## config.mk

```make
export PLATFORM = ihp-sg13g2
export DESIGN_NAME = mem_access_unit
export DESIGN_NICKNAME = d
export VERILOG_FILES = /design/src/rtl/mem_access_unit.sv
export SDC_FILE = /design/constraint.sdc
export NUM_CORES = 1
export LEC_CHECK = 0
export BUFFER_PORTS_ARGS = -buffer_cell sg13g2_buf_4
export CAP_MARGIN = 20
export CORE_ASPECT_RATIO = 0.8
export CORE_MARGIN = 20
export CORE_UTILIZATION = 48
export CTS_BUF_LIST = sg13g2_buf_8
export CTS_CLUSTER_DIAMETER = 50
export DETAILED_ROUTE_END_ITERATION = 7
export PLACE_DENSITY = 0.79
export SLEW_MARGIN = 20
export SYNTH_ARGS = -nofsm -noshare
export SYNTH_HDL_FRONTEND = slang
export SYNTH_SLANG_ARGS = --single-unit
```

## constraint.sdc

```tcl
create_clock -name clk -period 1.1 [get_ports clk]
set_input_delay 0.22 -clock clk [delete_from_list [all_inputs] [get_ports clk]]
set_output_delay 0.22 -clock clk [all_outputs]
set_load 0.01 [all_outputs]
```

## src/rtl/mem_access_unit.sv

```systemverilog
// Load/store unit between the EX stage and a simple req/ack memory bus.
// Handles alignment checks, lane enables, store replication, load extension and ack timeout.
module mem_access_unit #(
  parameter int MAX_WAIT = 255
) (
  input  logic        clk,
  input  logic        rstn,
  input  logic        start,
  input  logic [2:0]  mem_op,
  input  logic [31:0] addr,
  input  logic [31:0] wdata,
  output logic        busy,
  output logic        done,
  output logic [31:0] rdata,
  output logic        misalign,
  output logic        bus_err,
  output logic        bus_req,
  output logic        bus_we,
  output logic [31:0] bus_addr,
  output logic [3:0]  bus_be,
  output logic [31:0] bus_wdata,
  input  logic        bus_ack,
  input  logic [31:0] bus_rdata,
  output logic [1:0]  state_dbg
);

  // Handshake: bus_req is held high for the whole REQ state with address,
  // direction, lanes and write data stable; the access completes on the first
  // rising edge where bus_req && bus_ack, and bus_ack is ignored otherwise.

  localparam logic [2:0] OP_LW  = 3'd0;
  localparam logic [2:0] OP_LH  = 3'd1;
  localparam logic [2:0] OP_LHU = 3'd2;
  localparam logic [2:0] OP_LB  = 3'd3;
  localparam logic [2:0] OP_LBU = 3'd4;
  localparam logic [2:0] OP_SW  = 3'd5;
  localparam logic [2:0] OP_SH  = 3'd6;
  localparam logic [2:0] OP_SB  = 3'd7;

  localparam logic [7:0] WAIT_LAST = 8'(MAX_WAIT - 1);

  typedef enum logic [1:0] {
    S_IDLE = 2'd0,
    S_REQ  = 2'd1,
    S_DONE = 2'd2
  } state_t;

  state_t      state_q, state_d;
  logic [2:0]  op_q;
  logic [1:0]  addr_lo_q;
  logic [7:0]  wait_cnt;

  logic        accept;
  logic        ack_hit;
  logic        timeout;
  logic        is_word;
  logic        is_half;
  logic        is_store;
  logic        mis_now;
  logic [3:0]  be_now;
  logic [31:0] wd_now;
  logic [31:0] load_val;

  assign busy      = (state_q != S_IDLE);
  assign done      = (state_q == S_DONE);
  assign state_dbg = state_q;

  // Request decode on the incoming operation, used only when a start is accepted.
  always_comb begin
    is_word  = (mem_op == OP_LW) || (mem_op == OP_SW);
    is_half  = (mem_op == OP_LH) || (mem_op == OP_LHU) || (mem_op == OP_SH);
    is_store = (mem_op == OP_SW) || (mem_op == OP_SH) || (mem_op == OP_SB);
    mis_now  = (is_word && (addr[1:0] != 2'b00)) || (is_half && addr[0]);
    if (is_word) begin
      be_now = 4'b1111;
      wd_now = wdata;
    end else if (is_half) begin
      be_now = addr[1] ? 4'b1100 : 4'b0011;
      wd_now = {2{wdata[15:0]}};
    end else begin
      be_now = 4'b0001 << addr[1:0];
      wd_now = {4{wdata[7:0]}};
    end
  end

  // Load extraction uses the latched op/offset so late EX-stage changes cannot leak in.
  always_comb begin
    logic [15:0] half_sel;
    logic [7:0]  byte_sel;
    half_sel = addr_lo_q[1] ? bus_rdata[31:16] : bus_rdata[15:0];
    case (addr_lo_q)
      2'd0:    byte_sel = bus_rdata[7:0];
      2'd1:    byte_sel = bus_rdata[15:8];
      2'd2:    byte_sel = bus_rdata[23:16];
      default: byte_sel = bus_rdata[31:24];
    endcase
    case (op_q)
      OP_LH:   load_val = {{16{half_sel[15]}}, half_sel};
      OP_LHU:  load_val = {16'h0000, half_sel};
      OP_LB:   load_val = {{24{byte_sel[7]}}, byte_sel};
      OP_LBU:  load_val = {24'h000000, byte_sel};
      default: load_val = bus_rdata;
    endcase
  end

  always_ff @(posedge clk or negedge rstn) begin
    if (!rstn) begin
      state_q <= S_IDLE;
    end else begin
      state_q <= state_d;
    end
  end

  always_comb begin
    state_d = state_q;
    accept  = 1'b0;
    ack_hit = 1'b0;
    timeout = 1'b0;
    case (state_q)
      S_IDLE: begin
        if (start) begin
          accept  = 1'b1;
          state_d = mis_now ? S_DONE : S_REQ;
        end
      end
      S_REQ: begin
        // An ack in the final wait cycle still completes normally.
        if (bus_req && bus_ack) begin
          ack_hit = 1'b1;
          state_d = S_DONE;
        end else if (wait_cnt == WAIT_LAST) begin
          timeout = 1'b1;
          state_d = S_DONE;
        end
      end
      S_DONE:  state_d = S_IDLE;
      default: state_d = S_IDLE;
    endcase
  end

  always_ff @(posedge clk or negedge rstn) begin
    if (!rstn) begin
      op_q      <= 3'd0;
      addr_lo_q <= 2'd0;
      wait_cnt  <= 8'd0;
      rdata     <= 32'd0;
      misalign  <= 1'b0;
      bus_err   <= 1'b0;
      bus_req   <= 1'b0;
      bus_we    <= 1'b0;
      bus_addr  <= 32'd0;
      bus_be    <= 4'd0;
      bus_wdata <= 32'd0;
    end else begin
      if (accept) begin
        op_q      <= mem_op;
        addr_lo_q <= addr[1:0];
        misalign  <= mis_now;
        bus_err   <= 1'b0;
        if (!mis_now) begin
          wait_cnt  <= 8'd0;
          bus_req   <= 1'b1;
          bus_we    <= is_store;
          bus_addr  <= {addr[31:2], 2'b00};
          bus_be    <= be_now;
          bus_wdata <= wd_now;
        end
      end else if (ack_hit) begin
        bus_req <= 1'b0;
        if (!bus_we) begin
          rdata <= load_val;
        end
      end else if (state_q == S_REQ) begin
        wait_cnt <= wait_cnt + 8'd1;
        if (timeout) begin
          bus_req <= 1'b0;
          bus_err <= 1'b1;
        end
      end
    end
  end

endmodule

```

==> results of run 1 <==
==> cells in the mapped netlist (all sizes together) <==
cell type,number
a21o,6
a21oi,25
a221oi,6
a22oi,63
and2,5
and3,10
buf,50
dfrbpq,117
inv,67
mux2,68
mux4,1
nand2,76
nand2b,8
nand3,17
nand3b,3
nand4,4
nor2,21
nor2b,8
nor3,5
nor4,4
o21ai,43
or2,3
or3,1
tielo,1
xnor2,4
xor2,1
==> cells in the final DEF (no fill, tap or decap), types with 6 or more instances in the layout <==
cell type,synthesis,final
a22oi_1,63,63
a21o_1,6,6
inv_1,67,78
nand2b_1,8,8
a221oi_1,6,6
buf_1,9,72
buf_2,16,32
a21oi_1,22,22
buf_4,8,219
nand3_1,17,17
o21ai_1,43,43
buf_8,17,59
mux2_1,68,68
nor2b_1,8,7
and3_1,10,10
dfrbpq_1,117,112
nor2_1,21,18
nand2_1,75,72
==> metrics by stage <==
| step | util (%) | instances |
|---|---|---|
| floorplan | - | 618 |
| CTS | 69.9 | 956 |
| finish | 70.8 | 962 |
| global placement | 64.2 | 889 |
| global route | 70.8 | 962 |
| detailed placement | 64.3 | 892 |
==> power groups by stage <==
stage	Clock [W]	Combinational (W)	Sequential [W]
global placement	0	0.000495	0.00553
CTS	0.00487	0.000518	0.00549
global route	0.00511	0.000561	0.00549
detailed placement	0	0.000512	0.00553
floorplan	0	0.000170	0.00554
finish	0.00484	0.000520	0.00549
==> critical path, stage by stage (launching register included) <==
cell and delay, ps:
dfrbpq_2 200, nor2_2 80, nand2_2 100, a21oi_2 180, buf_8 150, buf_16 80
mux2_1 170
==> worst max-delay path by stage <==
stage	to	depth (start not counted)
CTS	done	3
floorplan	bus_wdata[22]	7
global route	bus_addr[18]	6
finish	bus_addr[14]	6
detailed placement	bus_wdata[30]	8
global placement	bus_addr[11]	7
==> metal layers <==
layer / GRT usage [%] / wire (um)
Metal5: 0 / 20
Metal4: 0.231 / 962
Metal3: 17.2 / 13000
Metal2: 25.8 / 15200
==> registers in the layout (all words and copies together), names as in the netlist, 2 cells and up <==
signal / count
state_dbg: 2
op_q: 3
bus_be: 4
bus_addr: 30
rdata: 32
bus_wdata: 32
wait_cnt: 8
addr_lo_q: 2
==> timing repair <==
action	CTS	global route
setup buffers	4	7
gates resized for setup	4	32
cloned	0	0
endpoints found under the setup margin	44	87
pin swaps	1	5
==> final cells by class <==
cell class	instances	area, sq um	share of cell area, %
inverter	67	365	2.30
clock buffer	49	1160	7.28
timing repair buffer	334	4270	26.9
multi-input combinational	382	4270	26.9
sequential	117	5740	36.1
clock inverter	11	59.9	0.377
tie	2	14.5	0.0914
==> cells by family (layout without fill, tap and decap cells) <==
| group | Yosys count | in the layout | synth area share [%] |
|---|---|---|---|
| and+or+nand+nor | 165 | 165 | 12.6 |
| AOI/OAI and AO/OA | 143 | 143 | 13.4 |
| DFF | 117 | 117 | 51.9 |
| buffers and inverters | 117 | 461 | 9.89 |
| muxes | 69 | 69 | 11.5 |
| xor gates and xnor gates | 5 | 5 | 0.657 |
| other | 1 | 2 | 0.0657 |
==> results.md, run 1 <==
- Post-route ant nets: 0
- Hold EP: bus_wdata[11]
- Worst-Skew Late Latency: ~300 ps
- Final setup fails: 0
- Max clock buf depth: 3
- Power consumption: about 0.011 W
- Post-synthesis cell type count: 31
- Ant diodes: 0
- Detailed Routing Iterations Pass 1: 5
- First-pass GRT wire length: around 44 mm
- Worst-path clk slew: around 20 ps
- Routed WL: around 29 mm
- Row Count: 35
- Share of post-route cells with drive strength above 1: 34.4%
- Initial antenna violation count: 0
- Internal: about 0.0091 W
- Core Area: about 22000 sq um
- Largest net degree at the start of global routing: 17
- GRT overflow: 0
- Violated checks: fanout limit
- Post-Layout Inst Area: roughly 16000 sq um
- Max-Cap Viols: 0
- Setup TNS: 0 ps
- Yosys warnings: 1
- Sequential share of the synthesized area: between 50% and 60%
- Sequential group share of total power: 50.6%
- Clock sink total: approximately 120
- Worst slack at placement: -236 ps
- Nets@finish: roughly 1.1k
- Iter 0 DRT Violations: 305
- Status: finished with violations
- IO buf count: ~210
- Sw Ratio: 16.6%
- Starting Density: between 40% and 50%
- Final period util: 99.3%
- P_sw: 0.00180 W
- Die Area: approximately 37000 sq um
- Chip Width: 210 um
- Fmax: ~0.92 GHz
- Top area cells in the synthesized netlist: dfrbpq_1, mux2_1, a22oi_1, nand2_1, buf_8
- Clock Tree Root: buf_8
- Yosys top cell by area: dfrbpq_1
- FF-to-FF Start: state_dbg[1]
- H-tree depth: 5
- Fillers: between 900 and 1k
- Fin. max-slew vios: 0
- Critical Path Start: state_dbg[1]
- Chip height: around 180 um
- Total number of vias: 5748
- Cell Area, Synth: 11000 sq um
- Pwr Density: between 600 and 700 nW/um^2
- Type of origin of the critical path: register
- CTS Buf Count: 49
- Hold bufs inserted after CTS: 0
- N_taps: 0
- Crit Path Class: register to register
- Synth-to-Final Area Change: 43.8%
- FF-to-FF setup slack: approximately 8 ps
- Max-fanout violation count: 1
- Worst reg-to-reg path cell count: 6
- Dpl hpwl: 23.1 mm
- Slew @ Worst Pin: roughly 220 ps
- Pleak: 563 nW
- CTS tree: done
- Logic pwr share: under 10%
- Hold Path Cell Cnt: 3
- Reg2Reg Capture Point: bus_addr[14]
- Maximum fanout along the worst path: 8
- RSZ-0062 raised after global routing: true
- Post-Syn Area per Cell: about 18 sq um
- Setup slack after layout: a little over 8 ps
- Yosys top cell area share: between 50% and 60%
- Crit path required time: ~1300 ps
- Max_slew headroom: between 90% and 100%
- Crit path DAT: about 1300 ps
- Clk_skew: 6.94 ps
- Peak VDD IR: ~0.014 V
- Clock power frac: 44.6%
- Area after DPL: about 14000 sq um
- Vias in the first global route: about 6.1k
- Vias/cell: approximately 6.0
- RePlAce Congestion: 0.591
- Total Routing Usage GR: around a tenth
- Crit. End Element: register
- Seq cells post-synth: 117
- Min cycle time layout: 1090 ps
- DR WL/cell: 30.3 um
- Final hold vios: 0
- I/O pin cnt: around 210
- Hold wc startpoint: wdata[11]
- HP Class: input port to register
- Final hold slack: around 92 ps
- Cells after Synth: 617
- Detailed-route DRC error count: 0
No activity file was read; power rests on OpenSTA's default activity.
==> run 2: changes to the inputs <==
- CORE_UTILIZATION: 48 -> 47
- CTS_BUF_LIST: sg13g2_buf_8 -> unset
- PLACE_DENSITY: 0.79 -> 0.78
==> results.md, run 2 (synthesis results as in run 1) <==
- CTS tree: done
- GRT overflow: 0
- Commonest non-fill, non-tap cell in the layout: buf_4
- Post-Layout Inst Area: ~16000 sq um
- Die Area: 37400 sq um
- CTS Buf Count: between 40 and 50
- Slew @ Worst Pin: 254 ps
- Share of post-route cells with drive strength above 1: 34.7%
- Area of the multi-input gates: between 4000 and 5000 sq um
- Largest net degree at the start of global routing: 17
- Synth-to-Final Area Change: 48.4%
- Ant diodes: 0
- Status: finished with violations
- FF-to-FF Start: state_dbg[1]
- Chip height: 177 um
- Initial antenna violation count: 0
- Hold wc startpoint: wdata[14]
- DR WL/cell: ~32 um
- Starting Density: roughly half
- Fin. max-slew vios: 0
- H-tree depth: 5
- Placed cells: 896
- Clk_skew: roughly 16 ps
- Pwr Density: approximately 740 nW/um^2
- Vias in the first global route: just over 6k
- Vias/cell: around 6
- Crit path required time: 1330 ps
- Critical Path Start: state_dbg[1]
- Total number of vias: 5944
- Max clock buf depth: 3
- IO buf count: roughly 210
- Maximum fanout along the worst path: 7
- Fin cells: a little under 1k
- Detailed-route DRC error count: 0
- Row Count: 35
- Type of origin of the critical path: register
- Area after DPL: 14500 sq um
- Detailed Routing Iterations Pass 1: 5
- Total Routing Usage GR: between 10 and 15%
- Peak VDD IR: ~0.02 V
- Nets@finish: 1062
- Core Area: 22600 sq um
- GRT Max-Usage Layer: Metal2
- Clock sink total: roughly 120
- Max-fanout violation count: 1
- Worst-path clk slew: 20 ps
- Min cycle time layout: about 1100 ps
- I/O pin cnt: around 210
- Fmax: ~0.9 GHz
- Max_slew headroom: around 90%
- Max-Cap Viols: 0
- N_taps: 0
- Crit path DAT: around 1300 ps
- Pleak: approximately 560 nW
- Final setup fails: 0
- RSZ-0062 raised after global routing: true
- Routed WL: 31.0 mm
- Most frequent cells in the layout: buf_4, dfrbpq_1, inv_1, buf_1, nand2_1
- Global Route Metal2 Usage: 28.5%
- Worst-Skew Late Latency: between 300 and 400 ps
- Biggest regs: bus_wdata x32, rdata x32, bus_addr x30
- FF/Latch Area: between 5000 and 6000 sq um
- Metal4 Use GR: less than 1%
- Fillers: ~940
- Crit. End Element: register
- HP Class: input port to register
- Final hold vios: 0
- Post-route ant nets: 0
- First-pass GRT wire length: between 40 and 50 mm
- Crit Path Class: register to register
- Violated checks: fanout limit
- Setup TNS: 0 ps
- Dpl hpwl: 24.1 mm
- RePlAce Congestion: between 0.5 and 0.6
- Utilization after layout: 72.5%
- Clock Tree Root: buf_8
- Chip Width: ~210 um
- Final hold slack: 30.6 ps
- Metal3 usage: between 15 and 20%
- Final period util: a little over nine tenths
- Iter 0 DRT Violations: approximately 350
## run 2: changes by cell type in the layout (fill, tap and decap cells not counted), sizes merged
cell / change
buf: +3
dlygate4sd3: +3
## run 2: critical path, cell delays in order (launching register included)
cell and delay, ps:
dfrbpq_2 190, nand2b_2 140, buf_1 100, nand2b_2 160, buf_8 110, a22oi_1 140, a21oi_1 110
## run 2: cell type report
class / instances / share of cell area (%)
repair buffers: 340 / 27.0
inverters: 67 / 2.24
tie cells: 2 / 0.0885
clock inverters: 11 / 0.365
clock buffers: 49 / 9.17
flip-flops and latches: 117 / 35.0
multi-input cells: 382 / 26.2
## run 2: metrics by stage
| step | power (W) | worst slack [ps] |
|---|---|---|
| floorplan | 0.00571 | 26.1 |
| global placement | 0.00605 | -67.4 |
| detailed placement | 0.00606 | -127 |
| CTS | 0.0121 | -13.4 |
| global route | 0.0124 | -41.0 |
| finish | 0.0121 | 19.2 |
## run 2: repair_timing
action / in CTS / in global routing
hold endpoints to repair: 0 / 3
setup buffers: 3 / 6
setup endpoints to repair: 34 / 55
hold buffers: 0 / 3
resized for setup: 12 / 24
pin swaps: 7 / 9
## run 2: metal layers
metal / wire length, um / up-vias
Metal1: - / 2917
Metal2: 17100 / 2826
Metal3: 12900 / 201
Metal4: 1080 / 0
Metal5: 0 / -
## run 2: final timing paths
| check | end | slack [ps] | depth (start not counted) |
|---|---|---|---|
| setup / recovery | wait_cnt[4] | 20 | 6 |
| hold / removal | bus_wdata[14] | 30 | 3 |
| setup reg to reg | wait_cnt[4] | 20 | 6 |
| hold reg to reg | state_dbg[1] | 270 | 1 |
| max in group asynchronous | bus_be[0] | 530 | 4 |
| min in group asynchronous | rdata[7] | 80 | 1 |
## run 2: report_power, final
group	total, W	switching [W]	internal [W]
clock	0.00608	0.00175	0.00433
combinational	0.000550	0.000253	0.000297
sequential	0.00549	0	0.00549
total	0.0121	0.00201	0.0101
==> run 3: changes to the inputs <==
- CORE_UTILIZATION: 47 -> 48
- CTS_BUF_LIST: unset -> sg13g2_buf_4
- GPL_TIMING_DRIVEN: unset -> 0
- PLACE_DENSITY: 0.78 -> 0.79
==> results.md, run 3 (synthesis results as in run 1) <==
- Status: finished with violations
- Violated checks: fanout limit, setup timing
- Slew @ Worst Pin: about 280 ps
- Fin. max-slew vios: 0
- Worst-path clk slew: 40 ps
- Row Count: 35
- Post-Layout Inst Area: ~17000 sq um
- Max clock buf depth: 3
- Worst-path cell chain: or2_1, buf_8, xnor2_1, buf_2, buf_8, buf_16, buf_16, nand2_2, a22oi_1
- Initial antenna violation count: 0
- H-tree depth: 5
- FF-to-FF Start: op_q[0]
- Power consumption: 0.00903 W
- Hold EP: bus_wdata[10]
- Peak VDD IR: slightly above 0.005 V
- GRT overflow: 0
- Crit Path Class: register to register
- DR WL Metal4: around 1.8 mm
- Crit. End Element: register
- Metal3 Wirelength: ~14 mm
- Ant diodes: 0
- Type of origin of the critical path: register
- Detailed-route DRC error count: 0
- Commonest non-fill, non-tap cell in the layout: buf_4
- Final period util: 110%
- Clock Tree Root: buf_4
- Final setup fails: 29
- Sequential group share of total power: between 60% and 70%
- CTS tree: done
- CTS Buf Count: about 50
- Min cycle time layout: between 1000 and 1500 ps
- Biggest regs: bus_wdata x32, rdata x32, bus_addr x30
- Logic pwr share: 6.6%
- Peak per-stage delay on the critical path: around 190 ps
- Nets@finish: 1099
- Slowest stage cell, crit path: dfrbpq_2
- Pwr Density: 532 nW/um^2
- Internal: 0.00746 W
- Clock sink total: roughly 120
- N_taps: 0
- FF-to-FF setup slack: -110 ps
- Worst-Skew Late Latency: approximately 400 ps
- Worst slack at placement: -717 ps
- Core Area: roughly 22000 sq um
- Sw Ratio: 17.4%
- Max_slew headroom: between 80% and 90%
- Max-fanout violation count: 1
- Share of post-route cells with drive strength above 1: a little under two fifths
- Reg2Reg Capture Point: rdata[24]
- Synth-to-Final Area Change: 53.7%
- RSZ-0062 raised after global routing: true
- Fmax: between 0.8 and 0.9 GHz
- Hold Path Cell Cnt: 3
- Total number of vias: approximately 6.3k
- I/O pin cnt: roughly 210
- Most frequent cells in the layout: buf_4, dfrbpq_1, inv_1, mux2_1, nand2_1
- Total Routing Usage GR: ~12%
- Post-route ant nets: 0
- Pleak: between 500 and 600 nW
- Worst reg-to-reg path cell count: 9
- Iter 0 DRT Violations: ~390
- Final hold slack: roughly 15 ps
- Die Area: around 37000 sq um
- Setup slack after layout: -112 ps
- Final hold vios: 0
- First-pass GRT wire length: around 48 mm
- Hold wc startpoint: wdata[10]
- Vias/cell: roughly 6.3
- Starting Density: 49.3%
- Area after DPL: 14400 sq um
- Routed WL: ~34 mm
- Setup TNS: -1230 ps
- Maximum fanout along the worst path: 5
- Chip Width: 210 um
- DR WL/cell: roughly 34 um
- Clock power frac: between 30% and 40%
- IO buf count: around 200
- Chip height: between 150 and 200 um
- Largest net degree at the start of global routing: 17
- Max-Cap Viols: 0
- Vias in the first global route: approximately 6.3k
- HP Class: input port to register
- Crit path DAT: 1460 ps
- Crit path required time: 1350 ps
- Dpl hpwl: ~24 mm
- Wl on Metal2: between 15 and 20 mm
- Detailed Routing Iterations Pass 1: 4
- RePlAce Congestion: 0.586
- P_sw: ~0.0016 W
- Clk_skew: around 21 ps
[run 3: through the flow]
step	cells	utilization, %
after detailed placement	878	64.3
after floorplan	618	-
final	1005	75.8
after CTS	974	71.7
after global routing	1005	75.8
after global placement	821	62.5
[run 3: cell type report]
class / instances / area, sq um
Sequential cell: 117 / 5740
Fill cell: 857 / 5430
Timing Repair Buffer: 330 / 4830
Multi-Input combinational cell: 382 / 4350
Buffer: 47 / 907
Clock buffer: 49 / 711
Inverter: 67 / 370
Clock inverter: 11 / 59.9
Tie cell: 2 / 14.5
[run 3: power groups by stage]
stage	clock, W	sequential, W	combinational [W]
5_1_grt	0.00320	0.00547	0.000637
3_3_place_gp	0	0.00554	0.000464
4_1_cts	0.00294	0.00548	0.000548
3_5_place_dp	0	0.00553	0.000506
6_report	0.00296	0.00548	0.000597
2_1_floorplan	0	0.00554	0.000170
[run 3: critical path: cells and delay by family (launching register included)]
kind / cells / cell delay (ps)
xor+xnor: 1 / 130
buf+inv: 5 / 450
flops: 1 / 190
simple gates: 2 / 200
compound gates: 1 / 120
[run 3: timing repair]
item | CTS | global route
resized for setup | 93 | 76
hold endpoints to repair | 14 | 11
setup buffers | 24 | 23
hold buffers | 14 | 11
pin swaps | 15 | 46
endpoints found under the setup margin | 102 | 91
[run 3: worst max-delay path by stage]
stage,from,end,slack [ps],depth (start not counted)
4_1_cts,state_dbg[1],rdata[8],-30,8
6_report,op_q[0],rdata[24],-110,9
5_1_grt,op_q[0],rdata[6],-160,8
3_5_place_dp,mem_op[1],bus_wdata[13],-720,11
2_1_floorplan,mem_op[2],bus_wdata[22],30,7
3_3_place_gp,rstn,bus_addr[10],-140,1
[run 3: per-layer routing]
layer	part of all wire (%)	global-route usage (%)
Metal5	0.029	0
Metal4	5.2	0.378
Metal3	42	17.6
Metal2	53	29.5
